`src/rtl/adder_acc_ctrl.sv`:
```
// adder_acc_ctrl: sequences ADD/LOAD/CLEAR commands around an external 16-bit adder and latches its sum and flags
module adder_acc_ctrl #(
  parameter int SETTLE_CYCLES = 2,
  parameter int COUNT_W = 8
) (
  input  logic               clk,
  input  logic               rst,
  input  logic               in_valid,
  output logic               in_ready,
  input  logic [1:0]         in_cmd,
  input  logic [15:0]        in_data,
  output logic [15:0]        add_in1,
  output logic [15:0]        add_in2,
  input  logic [15:0]        add_sum,
  input  logic               add_carry,
  input  logic               add_parity,
  input  logic               add_overflow,
  input  logic               add_zero,
  input  logic               add_sign,
  output logic [15:0]        acc,
  output logic               flag_carry,
  output logic               flag_parity,
  output logic               flag_overflow,
  output logic               flag_zero,
  output logic               flag_sign,
  output logic               sticky_ov,
  output logic               sticky_carry,
  output logic [COUNT_W-1:0] op_count,
  output logic               out_valid
);
  typedef enum logic [1:0] {IDLE, SETTLE, COMMIT} state_t;
  state_t state;
  logic [3:0] cnt;
  logic take;
  assign in_ready = state == IDLE;
  assign take = in_valid && in_ready;
  always_ff @(posedge clk) begin
    if (rst) begin
      state <= IDLE;
      cnt <= '0;
      acc <= '0;
      add_in1 <= '0;
      add_in2 <= '0;
      op_count <= '0;
      {flag_carry, flag_parity, flag_overflow, flag_zero, flag_sign} <= '0;
      {sticky_ov, sticky_carry, out_valid} <= '0;
    end else begin
      out_valid <= 1'b0;
      case (state)
        IDLE: if (take) begin
          case (in_cmd)
            2'b00: begin
              add_in1 <= acc;
              add_in2 <= in_data;
              cnt <= '0;
              state <= SETTLE;
            end
            2'b01: begin
              acc <= in_data;
              out_valid <= 1'b1;
            end
            2'b10: begin
              acc <= '0;
              op_count <= '0;
              {flag_carry, flag_parity, flag_overflow, flag_zero, flag_sign} <= '0;
              {sticky_ov, sticky_carry} <= '0;
              out_valid <= 1'b1;
            end
            default: ;
          endcase
        end
        SETTLE: begin
          cnt <= cnt + 4'd1;
          state <= cnt == 4'(SETTLE_CYCLES - 1) ? COMMIT : SETTLE;
        end
        COMMIT: begin
          acc <= add_sum;
          {flag_carry, flag_parity, flag_overflow, flag_zero, flag_sign} <=
            {add_carry, add_parity, add_overflow, add_zero, add_sign};
          sticky_ov <= sticky_ov | add_overflow;
          sticky_carry <= sticky_carry | add_carry;
          op_count <= &op_count ? op_count : op_count + 1'b1;
          out_valid <= 1'b1;
          state <= IDLE;
        end
        default: state <= IDLE;
      endcase
    end
  end
endmodule

```
`config.mk`:
```
export PLATFORM = asap7
export DESIGN_NAME = adder_acc_ctrl
export DESIGN_NICKNAME = d
export VERILOG_FILES = /design/src/rtl/adder_acc_ctrl.sv
export SDC_FILE = /design/constraint.sdc
export NUM_CORES = 1
export LEC_CHECK = 0
export CAP_MARGIN = 20
export CORE_UTILIZATION = 62
export CORNER = BC
export DETAILED_ROUTE_END_ITERATION = 10
export DONT_BUFFER_PORTS = 1
export PLACE_DENSITY = 0.8
export SLEW_MARGIN = 30
export SYNTH_ARGS = -nofsm -noshare
export SYNTH_HDL_FRONTEND = slang
export SYNTH_SLANG_ARGS = --single-unit
export TNS_END_PERCENT = 1
```
`constraint.sdc`:
```
# times in ps, capacitances in fF
create_clock -name clk -period 290 [get_ports clk]
set_input_delay 29 -clock clk [delete_from_list [all_inputs] [get_ports clk]]
set_output_delay 29 -clock clk [all_outputs]
set_load 1 [all_outputs]
```
Yosys cells after proc, flatten, opt, wreduce, memory -nomap -nowiden --
Index checks and enable logic that the tools add are counted.
Operators by class: add/sub/neg operators 2, multiply operators 0, divide/modulo/power cells 0, magnitude comparators 0, equal/unequal tests 10, shifts and indexed selects 0, muxes and demuxes 26, bitwise logic cells 2, reduce and logical (&&, ||, !) cells 13
Operators by type and width (number):
- 16-bit case mux with 2 select lines | 2
- 8-bit two-way mux | 3
- 16-bit two-way mux | 1
- 1-bit case mux with 2 select lines | 8
- 8-bit case mux with 2 select lines | 1
- 3-bit AND reduction | 4
- 8-bit by 1-bit adder with 8-bit output (second input constant) | 1
- 4-bit two-way mux | 2
- 4-bit case mux with 2 select lines | 1
- 8-bit AND reduction | 1
- 2-bit two-way mux | 3
- 2-bit by 1-bit inequality test with 1-bit output (second input constant) | 3
- 4-bit by 1-bit adder with 4-bit output (second input constant) | 1
- 2-bit by 1-bit == test with 1-bit output (second input constant) | 2
- 2-bit == test (second input constant) | 2
- 4-bit by 1-bit == test with 1-bit output (second input constant) | 1
- 2-bit zero test | 2
- 1-bit two-way mux | 4
- 2-bit case mux with 2 select lines | 1
- 4-bit AND reduction | 1
- 2-bit nonzero test | 2
- 3-bit by 1-bit inequality test with 1-bit output (second input constant) | 1
- 2-bit inequality test (second input constant) | 1
- 1-bit OR | 2
- 3 further kinds | 3
Storage, ports and cells: register bits 70, latch bits 0, RAM bits 0, memory bits (read-only) 0, bits of input ports 42, memories 0

Depth between registers and ports, before layout --
Gate-level depths: netlist of run 1.
depth after elaboration 5, mapped depth 6

Worst setup path after synthesis of run 1 --
No wires, ideal clock.
path kind register to register, from register op_count[3], to register op_count[1], setup time 9.2 ps, arrival 200.2 ps, setup slack 80.7 ps, cell stages (with the launch flop) 6, path buffers 0, cell sequence DFFHQNx1 -> OR5x1 -> OR5x1 -> OA221x2 -> AND2x4 -> AO32x1
On the way: word-level cells in the longest chain between the ends 3
Ends and longest elaborated chain:
- start: declaration | RTL line 28 | output logic [COUNT_W-1:0] op_count,
- start signal: assignment | RTL line 82 | op_count <= &op_count ? op_count : op_count + 1'b1;
- 8-bit AND reduction | RTL line 82
- 2-bit inequality test (no line)
- 4-bit AND reduction (no line)
No other way between the ends. A chain may end at the register's enable or synchronous reset.

Worst setup path after layout of run 1 --
from register state[1], to register add_in2[7]
On the way: word-level cells in the longest chain between the ends 3
Ends and longest elaborated chain:
- start: declaration | RTL line 32 | state_t state;
- start signal: assignment | RTL line 74 | state <= cnt == 4'(SETTLE_CYCLES - 1) ? COMMIT : SETTLE;
- 2-bit zero test (*) | RTL line 35, 49
- 1-bit logical AND | RTL line 36 | assign take = in_valid && in_ready;
- 3-bit AND reduction (no line) (*)
- end signal: assignment | RTL line 54 | add_in2 <= in_data;
- end: declaration | RTL line 13 | output logic [15:0] add_in2,
Every way passes the cells marked *; elsewhere a longest branch is shown, timed or not.

==> results of run 1 <==
worst paths after layout:
path / endpoint / depth (start not counted) / slack, ps
setup / recovery: add_in2[7]$_SDFFE_PP0P_ / 5 / 57
hold / removal: cnt[3]$_SDFFE_PP0P_ / 2 / 1
setup reg to reg: add_in2[7]$_SDFFE_PP0P_ / 5 / 57
hold reg to reg: sticky_ov$_SDFFE_PP0P_ / 1 / 37
metal layers:
| metal | GRT usage (%) | routed length (µm) | up-vias |
|---|---|---|---|
| M3 | 15.6 | 339 | 239 |
| M5 | 7.57 | 114 | 2 |
| M4 | 4.78 | 119 | 91 |
| M1 | - | - | 1184 |
| M2 | 22.5 | 324 | 1602 |
| M6 | 0 | 0 | 0 |
| M7 | 0 | 0 | - |
registers in the layout (all words and copies together), names as in the netlist:
name           cells
acc               16
flag_carry         1
sticky_carry       1
flag_zero          1
add_in2           16
flag_parity        1
out_valid          1
cnt                4
state              2
op_count           8
flag_sign          1
sticky_ov          1
flag_overflow      1
add_in1           16
timing repair:
| item | in CTS | in global routing |
|---|---|---|
| hold buffers | 9 | 0 |
| resized for setup | 0 | 0 |
| endpoints found under the hold margin | 13 | 0 |
final cells by class:
class                   instances  area (µm²)
inverters                      73        3.19
clock inverters                 3       0.277
clock buffers                  13        1.36
repair buffers                 14        1.15
fillers                       390        23.2
well taps                      62        1.81
multi-input cells             179        19.2
flip-flops and latches         70        20.4
critical path: cells and delay by family, from the launching register on:
kind,cells,cell delay [ps]
AND/OR/NAND/NOR,2,80
flip-flops,1,55
buffers and inverters,2,51
AO/OA/AOI/OAI,1,32
cell families after synthesis:
group	share of synthesized area (%)
and+or+nand+nor	18.0
buffers and inverters	10.9
AOI/OAI and AO/OA	24.8
DFF	46.0
xor gates and xnor gates	0.361
cells in the final DEF, fill, tap and decap left out:
master	count
NAND2x1_ASAP7_75t_R	34
AND3x1_ASAP7_75t_R	9
INVx3_ASAP7_75t_R	1
BUFx4f_ASAP7_75t_R	2
XOR2x2_ASAP7_75t_R	1
AND5x1_ASAP7_75t_R	2
OA21x2_ASAP7_75t_R	8
AOI21x1_ASAP7_75t_R	5
DFFHQNx1_ASAP7_75t_R	70
AND2x2_ASAP7_75t_R	2
AO21x1_ASAP7_75t_R	2
OR5x1_ASAP7_75t_R	2
OAI21x1_ASAP7_75t_R	2
OR2x2_ASAP7_75t_R	1
NOR3x1_ASAP7_75t_R	1
AND2x4_ASAP7_75t_R	1
AOI211x1_ASAP7_75t_R	1
NOR2x1_ASAP7_75t_R	8
OR3x1_ASAP7_75t_R	24
AO32x1_ASAP7_75t_R	5
OR3x2_ASAP7_75t_R	1
BUFx2_ASAP7_75t_R	18
OA211x2_ASAP7_75t_R	49
BUFx12_ASAP7_75t_R	2
AND4x1_ASAP7_75t_R	2
OR4x1_ASAP7_75t_R	1
INVx1_ASAP7_75t_R	73
OA221x2_ASAP7_75t_R	1
OAI22x1_ASAP7_75t_R	1
AO221x1_ASAP7_75t_R	16
BUFx3_ASAP7_75t_R	4
BUFx6f_ASAP7_75t_R	1
INVx5_ASAP7_75t_R	2
power by group:
| group | switching [mW] | internal [mW] |
|---|---|---|
| Clock | 0.138 | 0.112 |
| Combinational | 0.0439 | 0.0349 |
| Sequential | 0.00731 | 0.386 |
stage by stage:
| stage | cell area (µm²) | instances | setup WS [ps] |
|---|---|---|---|
| after floorplan | 44.4 | 344 | 80.7 |
| after global placement | 45.1 | 389 | 61.8 |
| after detailed placement | 45.1 | 389 | 59.6 |
| after CTS | 47.4 | 414 | 59.9 |
| after global routing | 47.4 | 414 | 46.3 |
| final | 47.4 | 414 | 56.9 |
==> results, run 1 <==
- In this run, synthesis produced a sequential element count of 70.
- By area the synthesized netlist is led by DFFHQNx1_ASAP7_75t_R, OA211x2_ASAP7_75t_R, INVx1_ASAP7_75t_R, NAND2x1_ASAP7_75t_R, AO221x1_ASAP7_75t_R.
- The weighted congestion reported at the end of routability-driven placement is 0.526.
- The final number of hold-violating endpoints is 0.
- The post-route worst hold slack is between 1 and 1.5 ps.
- The number of nets in the synthesized netlist is between 300 and 400.
- The run finished with clean final reports.
- The first global-routing pass estimated 1400 µm of wire.
- The repair_antennas step left the layout with diodes totalling 0.
- The average instance in the mapped netlist occupies 0.129 µm².
- The number of buffers on the longest clock path is 2.
- The H-tree generated during clock tree synthesis spans 3 levels.
- In this run the static leakage power is ~28 nW.
- The final setup TNS is 0 ps.
- Pin placement for this block handled 107 I/O pins.
- The area of the core region is 70.5 µm².
- The area growth from synthesis to layout is 6.67%.
- For this block, the initial DRC count from the detailed router was roughly 160.
- The synthesized design devotes to its leading area cell type a little under half of total area.
- The die area is approximately 110 µm².
- Once detail routing completed, the nets flagged for antenna violations numbered 0.
- Summed over all layers, the global routing overflow is 0.
- The maximum achievable frequency is between 4000 and 5000 MHz.
- The post-detailed-route wirelength per cell is between 2 and 2.5 µm.
- The total power divided by cell area is about 15,000 mW/mm².
- The startpoint of the lowest-slack register-to-register path is state[1]$_SDFFE_PP0P_.
- The effective utilization at floorplan is a little over three fifths.
- The number of clock sinks is 70.
- The sequential-to-total area share from yosys stat is between 40% and 50%.
- The later pin in the worst-skew pair is clocked with a latency of ~47 ps.
- Max-cap violations in this run came to 0.
- After the last flow step, the layout net total stands at about 390.
- The number of iterations in the first detailed-routing pass is 4.
- From bottom edge to top edge, the die measures 10.5 µm.
- The path class of the lowest-slack min-delay path is input pin to flop.
- The most used flip-flop cell after synthesis is DFFHQNx1_ASAP7_75t_R.
- The max-slew violation count was 0.
- The required time of the critical path is roughly 330 ps.
- After detailed routing, the total wire length is between 800 and 900 µm.
- VDD sags by at most 0.00317 V.
- The gate count of the mapped netlist is around 340.
- Setup violations remaining at the end of the flow were counted as 0.
- The number of global-route vias before repair is approximately 2.8k.
- The quantity of I/O buffers inserted on ports is 0.
- The distinct cell type count of the synthesized netlist is 28.
- Tracing the worst setup path back leads to its startpoint at state[1]$_SDFFE_PP0P_.
- In this run the horizontal extent of the chip is 10.5 µm.
- The post-layout minimum cycle time is ~230 ps.
- The maximum cell stage delay along the critical path is 55 ps.
- The share of the cycle needed by the critical path after routing is between 80% and 90%.
- The largest net degree at the start of global routing is between 40 and 50.
- The post-synthesis cell type with the largest combined area is DFFHQNx1_ASAP7_75t_R.
- The worst setup path is launched from a flop.
- The post-DP HPWL is around 640 µm.
- The mapped netlist covers roughly 44 µm².
- The tree is rooted in a BUFx2_ASAP7_75t_R.
- The completed layout was analyzed and its total power is between 700 and 800 µW.
- Sorting the synthesized cells by how often they occur yields INVx1_ASAP7_75t_R, DFFHQNx1_ASAP7_75t_R, OA211x2_ASAP7_75t_R.
- The CTS tree is done.
- The critical-path maximum fanout is 21.
- The average via count per standard cell is roughly 7.5.
- The worst clock skew on the final layout is roughly 4.1 ps.
- Traced cell by cell, the critical path runs through INVx1 -> OR4x1 -> BUFx3 -> NOR2x1 -> OA211x2.
- In this run the most critical hold path is launched from rst.
- The worst pin sits at a relative slew slack of between 60% and 70%.
- The slew at the pin closest to its max-slew limit is around 100 ps.
- Row generation in the floorplan step produced 31 rows.
- Of all flip-flops after synthesis, the portion carrying an async set or reset was 0%.
- The count of warnings emitted by yosys is 1.
- The routed layout has 3,118 vias.
- Buffers inserted during clock tree synthesis total 9.
- Data on the critical path arrives at its endpoint at ~270 ps.
- After detailed routing, the number of remaining DRC violations is 0.
- Buffers added to address setup during post-CTS repair amount to 0.
- By startpoint and endpoint, the worst setup path is classified as flop to flop.
- The worst setup path is captured at a flop.
- Global routing used between 10% and 20% of the available tracks.
- For this run, the share of the core covered by cells in the final layout is around two thirds.
- Setup repair after global routing left no endpoint under its margin.
- INVx1_ASAP7_75t_R is the most common cell in the netlist.
- The cell with the biggest individual delay on the critical path is DFFHQNx1_ASAP7_75t_R.
- The CTS clock-pin slew for the worst setup and hold paths is about 27 ps.
- The post-route netlist has a little over a quarter of its cells at a drive strength greater than 1.
(Power assumes the default switching activity.)
==> run 2: changes to the inputs <==
--- a/config.mk
+++ b/config.mk
@@ -6,11 +6,11 @@
 export NUM_CORES = 1
 export LEC_CHECK = 0
 export CAP_MARGIN = 20
-export CORE_UTILIZATION = 62
+export CORE_UTILIZATION = 56
 export CORNER = BC
 export DETAILED_ROUTE_END_ITERATION = 10
 export DONT_BUFFER_PORTS = 1
-export PLACE_DENSITY = 0.8
+export PLACE_DENSITY = 0.77
 export SLEW_MARGIN = 30
 export SYNTH_ARGS = -nofsm -noshare
 export SYNTH_HDL_FRONTEND = slang
==> constraint.sdc (replaced) <==
# times in ps, capacitances in fF
create_clock -name clk -period 200 [get_ports clk]
set_input_delay 20 -clock clk [delete_from_list [all_inputs] [get_ports clk]]
set_output_delay 20 -clock clk [all_outputs]
set_load 1 [all_outputs]
==> results, run 2 (same netlist as run 1, synthesis figures left out) <==
- The sum of internal, switching and leakage power came to 1.00 mW (+39%).
- The number of clock sinks was 70 (unchanged).
- The required time of the critical path is 247 ps (-83 ps).
- The post-layout minimum cycle time is 199 ps (-33.8 ps).
- The endpoint of the worst register-to-register path is op_count[5]$_SDFFE_PP0P_.
- The number of buffers on the longest clock path is 2 (unchanged).
- The critical path buffer and inverter count is 0 (-2).
- The average via count per standard cell is 7.30 (-3.1%).
- The post-DP HPWL came to 680 µm (+6.5%).
- The total via count in the routed design is 3,554 (+14%).
- The antenna cell count is 0 (unchanged).
- The detailed-routed wire length on M4 was 116 µm (-2.5%).
- The post-detailed-route wirelength per cell was 2.05 µm (-5.6%).
- The quantity of I/O buffers inserted on ports is 0 (unchanged).
- Grouping stages by cell kind, the critical path spends the most delay in simple AND/OR/NAND/NOR gates.
- The share of post-route cells with drive strength above 1 is 39.2% (+13 points).
- In the layout the commonest cells are BUFx2_ASAP7_75t_R, INVx1_ASAP7_75t_R, DFFHQNx1_ASAP7_75t_R.
- The number of global-route vias before repair is 3,139 (+11%).
- The worst clock skew on the final layout is 4.37 ps (+0.269 ps).
- The number of placement rows is 32 (+3.2%).
- The die width is 10.9 µm (+4.2%).
- The final-stage net count came to 460 (+18%).
- The relative slew slack came to 71.6% (+3.9 points).
- The data arrival time of the critical path is 246 ps (-27 ps).
- The first-pass GRT wire length came to 1540 µm (+10%).
- The wire length on M2 is 361 µm (+11%).
- The category of the critical setup timing path is flop to flop.
- The maximum cell stage delay along the critical path is 43 ps (-12 ps).
- The library cell used most frequently in the layout, excluding fill and tap cells, is BUFx2_ASAP7_75t_R.
- The effective utilization at floorplan was 58.0% (-4.9 points).
- The highest ir drop seen on vdd was 0.00457 V (+44%).
- The total placed instance area came to 46.1 µm² (+2.4%).
- The number of H-tree levels is 3 (unchanged).
- The total CTS buffers was 9 (unchanged).
- The slew at the pin closest to its max-slew limit came to 91.0 ps (-12.3 ps).
- The aggregate routed wire length is 996 µm (+11%).
- TritonCTS built the clock tree.
- The category of the worst setup path launch point is a flop.
- The number of iterations in the first detailed-routing pass was 4 (unchanged).
- The total power divided by cell area is 19,000 mW/mm² (+25%).
- The top-level I/O count was 107 (unchanged).
- The area of the core region is 76.5 µm² (+8.5%).
- The depth of the worst hold-timing path was 4 (+2).
- On the critical path, the stage with the largest delay is an instance of OR5x1_ASAP7_75t_R.
- The critical-path maximum fanout was 5 (-76%).
- The final instance area is 52.7 µm² (+11%).
- The flow ran to the end, and the final reports show no timing, DRC or antenna violations.
- Traced cell by cell, the critical path runs through OR5x1 -> OR5x1 -> OA221x2 -> AND2x4 -> AO32x1.
- The aggregate global-route resource usage is 10.1% (+0.057 points).
- The setup slack of the most critical reg-to-reg path is 0.7 ps (-56 ps).
- The antenna violation net count after detailed routing is 0 (unchanged).
- The worst hold path begins at rst.
- The remaining design rule violation count is 0 (unchanged).
- The die height is 10.9 µm (+4.2%).
- The share of the cycle needed by the critical path after routing is 99.7% (+19 points).
- The highest metal layer carrying signal wires in the routed design is M5.
- The static leakage is 33.2 nW (+17%).
- STA classifies the critical path endpoint as a flop.
- The end of the worst hold path is flag_zero$_SDFFE_PP0P_.
- The violation count after the first detailed-route iteration was 140 (-13%).
- The CTS clock-pin slew for the worst setup and hold paths is 30 ps (+3 ps).
- The number of cells on the worst reg-to-reg path is 5 (unchanged).
- The final number of hold-violating endpoints is 0 (unchanged).
- In the final layout, the registers with the most flip-flops are acc: 16 flops, add_in1: 16 flops, add_in2: 16 flops.
- The max capacitance violation total was 0 (unchanged).
- Setup repair after global routing could not meet its margin everywhere.
- The layout overhead on the synthesized area is 18.7%.
- The largest net degree at the start of global routing was 27 (-39%).
- The total M3 wirelength after detailed routing is 426 µm (+26%).
- The maximum achievable frequency came to 5020 MHz (+17%).
- The max-slew violation count is 0 (unchanged).
- The insertion delay of the later-clocked pin in the worst-skew pair was 48 ps (about the same).
- The startpoint of the lowest-slack register-to-register path is op_count[3]$_SDFFE_PP0P_.
- The total congestion overflow was 0 (unchanged).
- The weighted congestion reported at the end of routability-driven placement is 0.541 (+2.8%).
- The final count of negative-setup-slack endpoints came to 0 (unchanged).
- The tree is rooted in a BUFx2_ASAP7_75t_R.
- The cell that appears most often on the critical path is OR5x1_ASAP7_75t_R.
- The die area is 119 µm² (+8.6%).
- The min-delay analysis places its worst path in the category input pin to flop.
==> run 2: power by group <==
group,internal (mW),switching (mW)
sequential,0.560,0.0100
combinational,0.0672,0.0716
clock,0.0840,0.210
==> run 2: final cells by class <==
type / count / area (µm²)
well taps: 64 / 1.87
flip-flops and latches: 70 / 20.4
repair buffers: 84 / 6.55
clock buffers: 9 / 0.656
multi-input cells: 180 / 19.4
fillers: 383 / 23.8
clock inverters: 7 / 0.598
inverters: 73 / 3.21
==> run 2: worst register-to-register path, stage delays in order, from the launching register on <==
cell	delay, ps
DFFHQNx1_ASAP7_75t_R	42
OR5x1_ASAP7_75t_R	43
OR5x1_ASAP7_75t_R	39
OA221x2_ASAP7_75t_R	34
AND2x4_ASAP7_75t_R	19
AO32x1_ASAP7_75t_R	22
==> run 2: how the worst max path moves through the flow <==
stage / start / cells after the start / to / slack (ps)
floorplan: op_count[0]$_SDFFE_PP0P_ / 5 / op_count[1]$_SDFFE_PP0P_ / -8
global placement: op_count[4]$_SDFFE_PP0P_ / 5 / op_count[3]$_SDFFE_PP0P_ / -5
detailed placement: op_count[4]$_SDFFE_PP0P_ / 5 / op_count[2]$_SDFFE_PP0P_ / -8
CTS: op_count[4]$_SDFFE_PP0P_ / 5 / op_count[5]$_SDFFE_PP0P_ / -0.1
global route: op_count[3]$_SDFFE_PP0P_ / 5 / op_count[5]$_SDFFE_PP0P_ / -3
finish: op_count[3]$_SDFFE_PP0P_ / 5 / op_count[5]$_SDFFE_PP0P_ / 0.7
==> run 2: through the flow <==
step	util (%)	cells	hold WS, ps	setup TNS (ps)	setup WS, ps
floorplan	-	344	26.6	-46.5	-7.75
global placement	60.3	402	16.6	-24.7	-4.57
global route	68.8	487	-1.29	-15.4	-3.33
detailed placement	60.3	402	16.3	-39.8	-7.55
CTS	68.3	482	-36.8	-0.104	-0.104
finish	68.8	487	1.39	0	0.675
==> run 2: repair_timing <==
action | in CTS | in global routing
gates cloned | 1 | 0
hold endpoints to repair | 45 | 6
setup buffers | 0 | 1
gates resized for setup | 0 | 1
pin swaps | 1 | 1
endpoints found under the setup margin | 6 | 20
hold buffers | 63 | 4
==> run 2: per-layer routing <==
metal	track usage, %	up-vias
M5	5.80	0
M4	4.78	86
M3	17.7	291
M7	0	-
M1	-	1330
M6	0	0
M2	21.9	1847
==> run 3: changes to the inputs <==
--- a/config.mk
+++ b/config.mk
@@ -5,12 +5,13 @@
 export SDC_FILE = /design/constraint.sdc
 export NUM_CORES = 1
 export LEC_CHECK = 0
+export ABC_AREA = 1
 export CAP_MARGIN = 20
-export CORE_UTILIZATION = 56
+export CORE_UTILIZATION = 57
 export CORNER = BC
 export DETAILED_ROUTE_END_ITERATION = 10
 export DONT_BUFFER_PORTS = 1
-export PLACE_DENSITY = 0.77
+export PLACE_DENSITY = 0.78
 export SLEW_MARGIN = 30
 export SYNTH_ARGS = -nofsm -noshare
 export SYNTH_HDL_FRONTEND = slang
==> results, run 3 <==
- The die height was 11.4 µm (+4.2%).
- The required time of the critical path is 237 ps (-10 ps).
- The detailed-routed wire length on M4 is 118 µm (+1.7%).
- The remaining design rule violation count is 0 (unchanged).
- The cell chosen for the clock root is BUFx2_ASAP7_75t_R.
- The core occupancy in the finished layout is 70.2% (+1.4 points).
- The maximum cell stage delay along the critical path came to 58 ps (+14 ps).
- The CTS clock-pin slew for the worst setup and hold paths is 26 ps (-4 ps).
- The violation count after the first detailed-route iteration is 65 (-54%).
- The worst setup slack before clock tree synthesis came to 17.3 ps (+24.8 ps).
- The number of buffers on the longest clock path is 2 (unchanged).
- The slew at the pin closest to its max-slew limit is 235 ps (+144 ps).
- The net switching share of the total power was 27.5% (-1.6 points).
- The critical path buffer and inverter count came to 1 (+1).
- The number of clock sinks is 70 (unchanged).
- The critical path depth in cells was 6 (+1).
- The worst setup path is launched from a flop.
- The sequential-to-total area share from yosys stat is 40.8% (-5.1 points).
- The final number of hold-violating endpoints came to 0 (unchanged).
- The average via count per standard cell is 6.26 (-14%).
- The final setup TNS came to 0 ps (unchanged).
- The gate count of the mapped netlist is 399 (+16%).
- The top-level I/O count was 107 (unchanged).
- The antenna violation net count after detailed routing is 0 (unchanged).
- The largest net degree at the start of global routing came to 66 (+140%).
- The final count of negative-setup-slack endpoints is 0 (unchanged).
- The most used flip-flop cell after synthesis is DFFHQNx1_ASAP7_75t_R.
- The die area is 129 µm² (+8.7%).
- The max capacitance violation total was 0 (unchanged).
- The aggregate global-route resource usage is 9.81% (-0.30 points).
- In the final layout, the registers with the most flip-flops are acc: 16 flops, add_in1: 16 flops, add_in2: 16 flops.
- The insertion delay of the later-clocked pin in the worst-skew pair is 46 ps (-2 ps).
- The share of flip-flops with an asynchronous set or reset after synthesis is 0% (unchanged).
- The total CTS buffers is 9 (unchanged).
- The max-slew violation count is 0 (unchanged).
- The quantity of I/O buffers inserted on ports is 0 (unchanged).
- The share of post-route cells with drive strength above 1 is 36.3% (-3.0 points).
- The category of the critical setup timing path is flop to flop.
- By count the netlist is led by INVx1_ASAP7_75t_R, DFFHQNx1_ASAP7_75t_R, AOI21x1_ASAP7_75t_R.
- The total via count in the routed design was 3,550 (-0.11%).
- The number of synthesized register bits is 70 (unchanged).
- The highest ir drop seen on vdd is 0.00677 V (+48%).
- The total power divided by cell area came to 18,700 mW/mm² (-1.8%).
- The relative contribution of combinational cells to total power is 15.3% (+1.5 points).
- Setup repair after global routing left no endpoint under its margin.
- The post-layout minimum cycle time came to 186 ps (-13.7 ps).
- The total placed instance area is 51.1 µm² (+11%).
- The worst clock skew on the final layout is 3.67 ps (-0.705 ps).
- The cell with the biggest individual delay on the critical path is DFFHQNx1_ASAP7_75t_R.
- The final-stage net count is 537 (+17%).
- The number of placement rows is 34 (+6.3%).
- The net count after synthesis is 441 (+14%).
- The library cell used most frequently in the layout, excluding fill and tap cells, is BUFx2_ASAP7_75t_R.
- The total M3 wirelength after detailed routing is 484 µm (+14%).
- The power spent charging and discharging nets is 308 µW (+5.4%).
- The post-route worst hold slack is 3.19 ps (+1.79 ps).
- The weighted congestion reported at the end of routability-driven placement is 0.545 (+0.72%).
- The cts-stage hold buffer count was 93 (+48%).
- The distinct cell type count of the synthesized netlist came to 25 (-11%).
- The run finished with clean final reports.
- The library cells used most frequently in the layout, excluding fill and tap cells, are BUFx2_ASAP7_75t_R, INVx1_ASAP7_75t_R, DFFHQNx1_ASAP7_75t_R.
- The number of iterations in the first detailed-routing pass was 3 (-1).
- The post-synthesis cell type with the largest combined area is DFFHQNx1_ASAP7_75t_R.
- The relative slew slack is 26.6% (-45 points).
- Ranked by total cell area, the synthesized netlist is headed by DFFHQNx1_ASAP7_75t_R, AOI21x1_ASAP7_75t_R, NAND2x1_ASAP7_75t_R, OA21x2_ASAP7_75t_R, INVx1_ASAP7_75t_R.
- The post-CTS setup repair buffer count is 0 (unchanged).
- Yosys instantiated no cell more often than INVx1_ASAP7_75t_R.
- The depth of the worst hold-timing path was 3 (-1).
- The share of the cycle needed by the critical path after routing was 92.8% (-6.9 points).
- The total congestion overflow is 0 (unchanged).
- The final worst setup slack was 14.4 ps (+13.7 ps).
- The maximum achievable frequency is 5390 MHz (+7.4%).
- The static leakage is 36.4 nW (+9.6%).
- The cell area after technology mapping is 50.0 µm² (+13%).
- The area of the core region is 85.3 µm² (+11%).
- The count of warnings emitted by yosys is 1 (unchanged).
- The gate family responsible for the most delay along the worst path is simple AND/OR/NAND/NOR gates.
- The share of total power in sequential cells is 51.5% (-5.3 points).
- The die width is 11.4 µm (+4.2%).
- The fraction of power consumed by the clock network is 33.3% (+4.0 points).
- The first-pass GRT wire length is 1610 µm (+4.5%).
- The critical-path maximum fanout was 8 (+3).
- The effective utilization at floorplan is 58.6% (+0.61 points).
- The proportion of netlist area held by the largest area contributor is 40.8% (-5.1 points).
- The antenna cell count is 0 (unchanged).
- Walking the worst path, the cells encountered are AND2x2 -> NAND2x1 -> NAND2x1 -> INVx2 -> OAI21x1 -> AOI21x1.
- The number of global-route vias before repair is 3,498 (+11%).
- The data arrival time of the critical path came to 222 ps (-24 ps).
- By instance count, the cell type seen most on the critical path is NAND2x1_ASAP7_75t_R.
- The synthesized area divided by synthesized cell count came to 0.125 µm² (-2.9%).
- The post-detailed-route wirelength per cell is 1.80 µm (-12%).
- STA classifies the critical path endpoint as a flop.
- The number of H-tree levels is 3 (unchanged).
- The number of cells on the worst reg-to-reg path is 6 (+1).
- The layout overhead on the synthesized area is 19.8%.
- The post-DP HPWL was 717 µm (+5.4%).
- The aggregate routed wire length is 1020 µm (+2.3%).
- The wire length on M2 is 349 µm (-3.3%).
- The internal cell power is 812 µW (+14%).
- The CTS tree is done.
- The uppermost metal layer occupied by signal nets is M5.
- In this run the worst hold path is classified as input pin to flop.
- The final instance area is 59.9 µm² (+14%).
==> run 3: final cells by class <==
class / count / area (µm²)
Multi-Input combinational cell: 231 / 24.2
Clock buffer: 11 / 1.33
Fill cell: 436 / 25.4
Timing Repair Buffer: 106 / 8.14
Tap cell: 68 / 1.98
Clock inverter: 4 / 0.321
Sequential cell: 70 / 20.4
Inverter: 77 / 3.46
==> run 3: power by group through the flow <==
| stage | clock network, mW | logic (mW) | registers, mW |
|---|---|---|---|
| 2_1_floorplan | 0 | 0.123 | 0.595 |
| 3_3_place_gp | 0 | 0.116 | 0.597 |
| 3_5_place_dp | 0 | 0.117 | 0.597 |
| 4_1_cts | 0.374 | 0.167 | 0.576 |
| 5_1_grt | 0.389 | 0.178 | 0.578 |
| 6_report | 0.372 | 0.171 | 0.576 |
==> run 3: worst min-delay path: cells and delay by family <==
kind,cells,cell delay (ps)
AOI/OAI and AO/OA,1,15
and+or+nand+nor,2,26
==> run 3: per-layer routing <==
| metal | track usage (%) | vias up |
|---|---|---|
| M7 | 0 | - |
| M6 | 0 | 0 |
| M5 | 4.34 | 0 |
| M4 | 4.12 | 73 |
| M3 | 19.9 | 204 |
| M2 | 19.6 | 1813 |
| M1 | - | 1460 |
==> run 3: worst paths after layout <==
| check | slack (ps) | end | startpoint |
|---|---|---|---|
| hold reg to reg | 37 | op_count[7]$_SDFFE_PP0P_ | op_count[7]$_SDFFE_PP0P_ |
| setup / recovery | 14 | op_count[6]$_SDFFE_PP0P_ | state[0]$_SDFFE_PP0P_ |
| hold / removal | 3 | state[0]$_SDFFE_PP0P_ | in_valid |
| setup reg to reg | 14 | op_count[6]$_SDFFE_PP0P_ | state[0]$_SDFFE_PP0P_ |
==> run 3: kinds of logic after synthesis <==
kind of cell	after synthesis	synth area share [%]
AO/OA/AOI/OAI	144	31.4
XOR/XNOR	2	0.642
buffers and inverters	98	10.8
flip-flops	70	40.8
AND/OR/NAND/NOR	85	16.4
==> run 3: metrics by stage <==
step	std cells	power, mW
global route	567	1.15
floorplan	399	0.718
detailed placement	455	0.714
global placement	455	0.713
CTS	563	1.12
finish	567	1.12
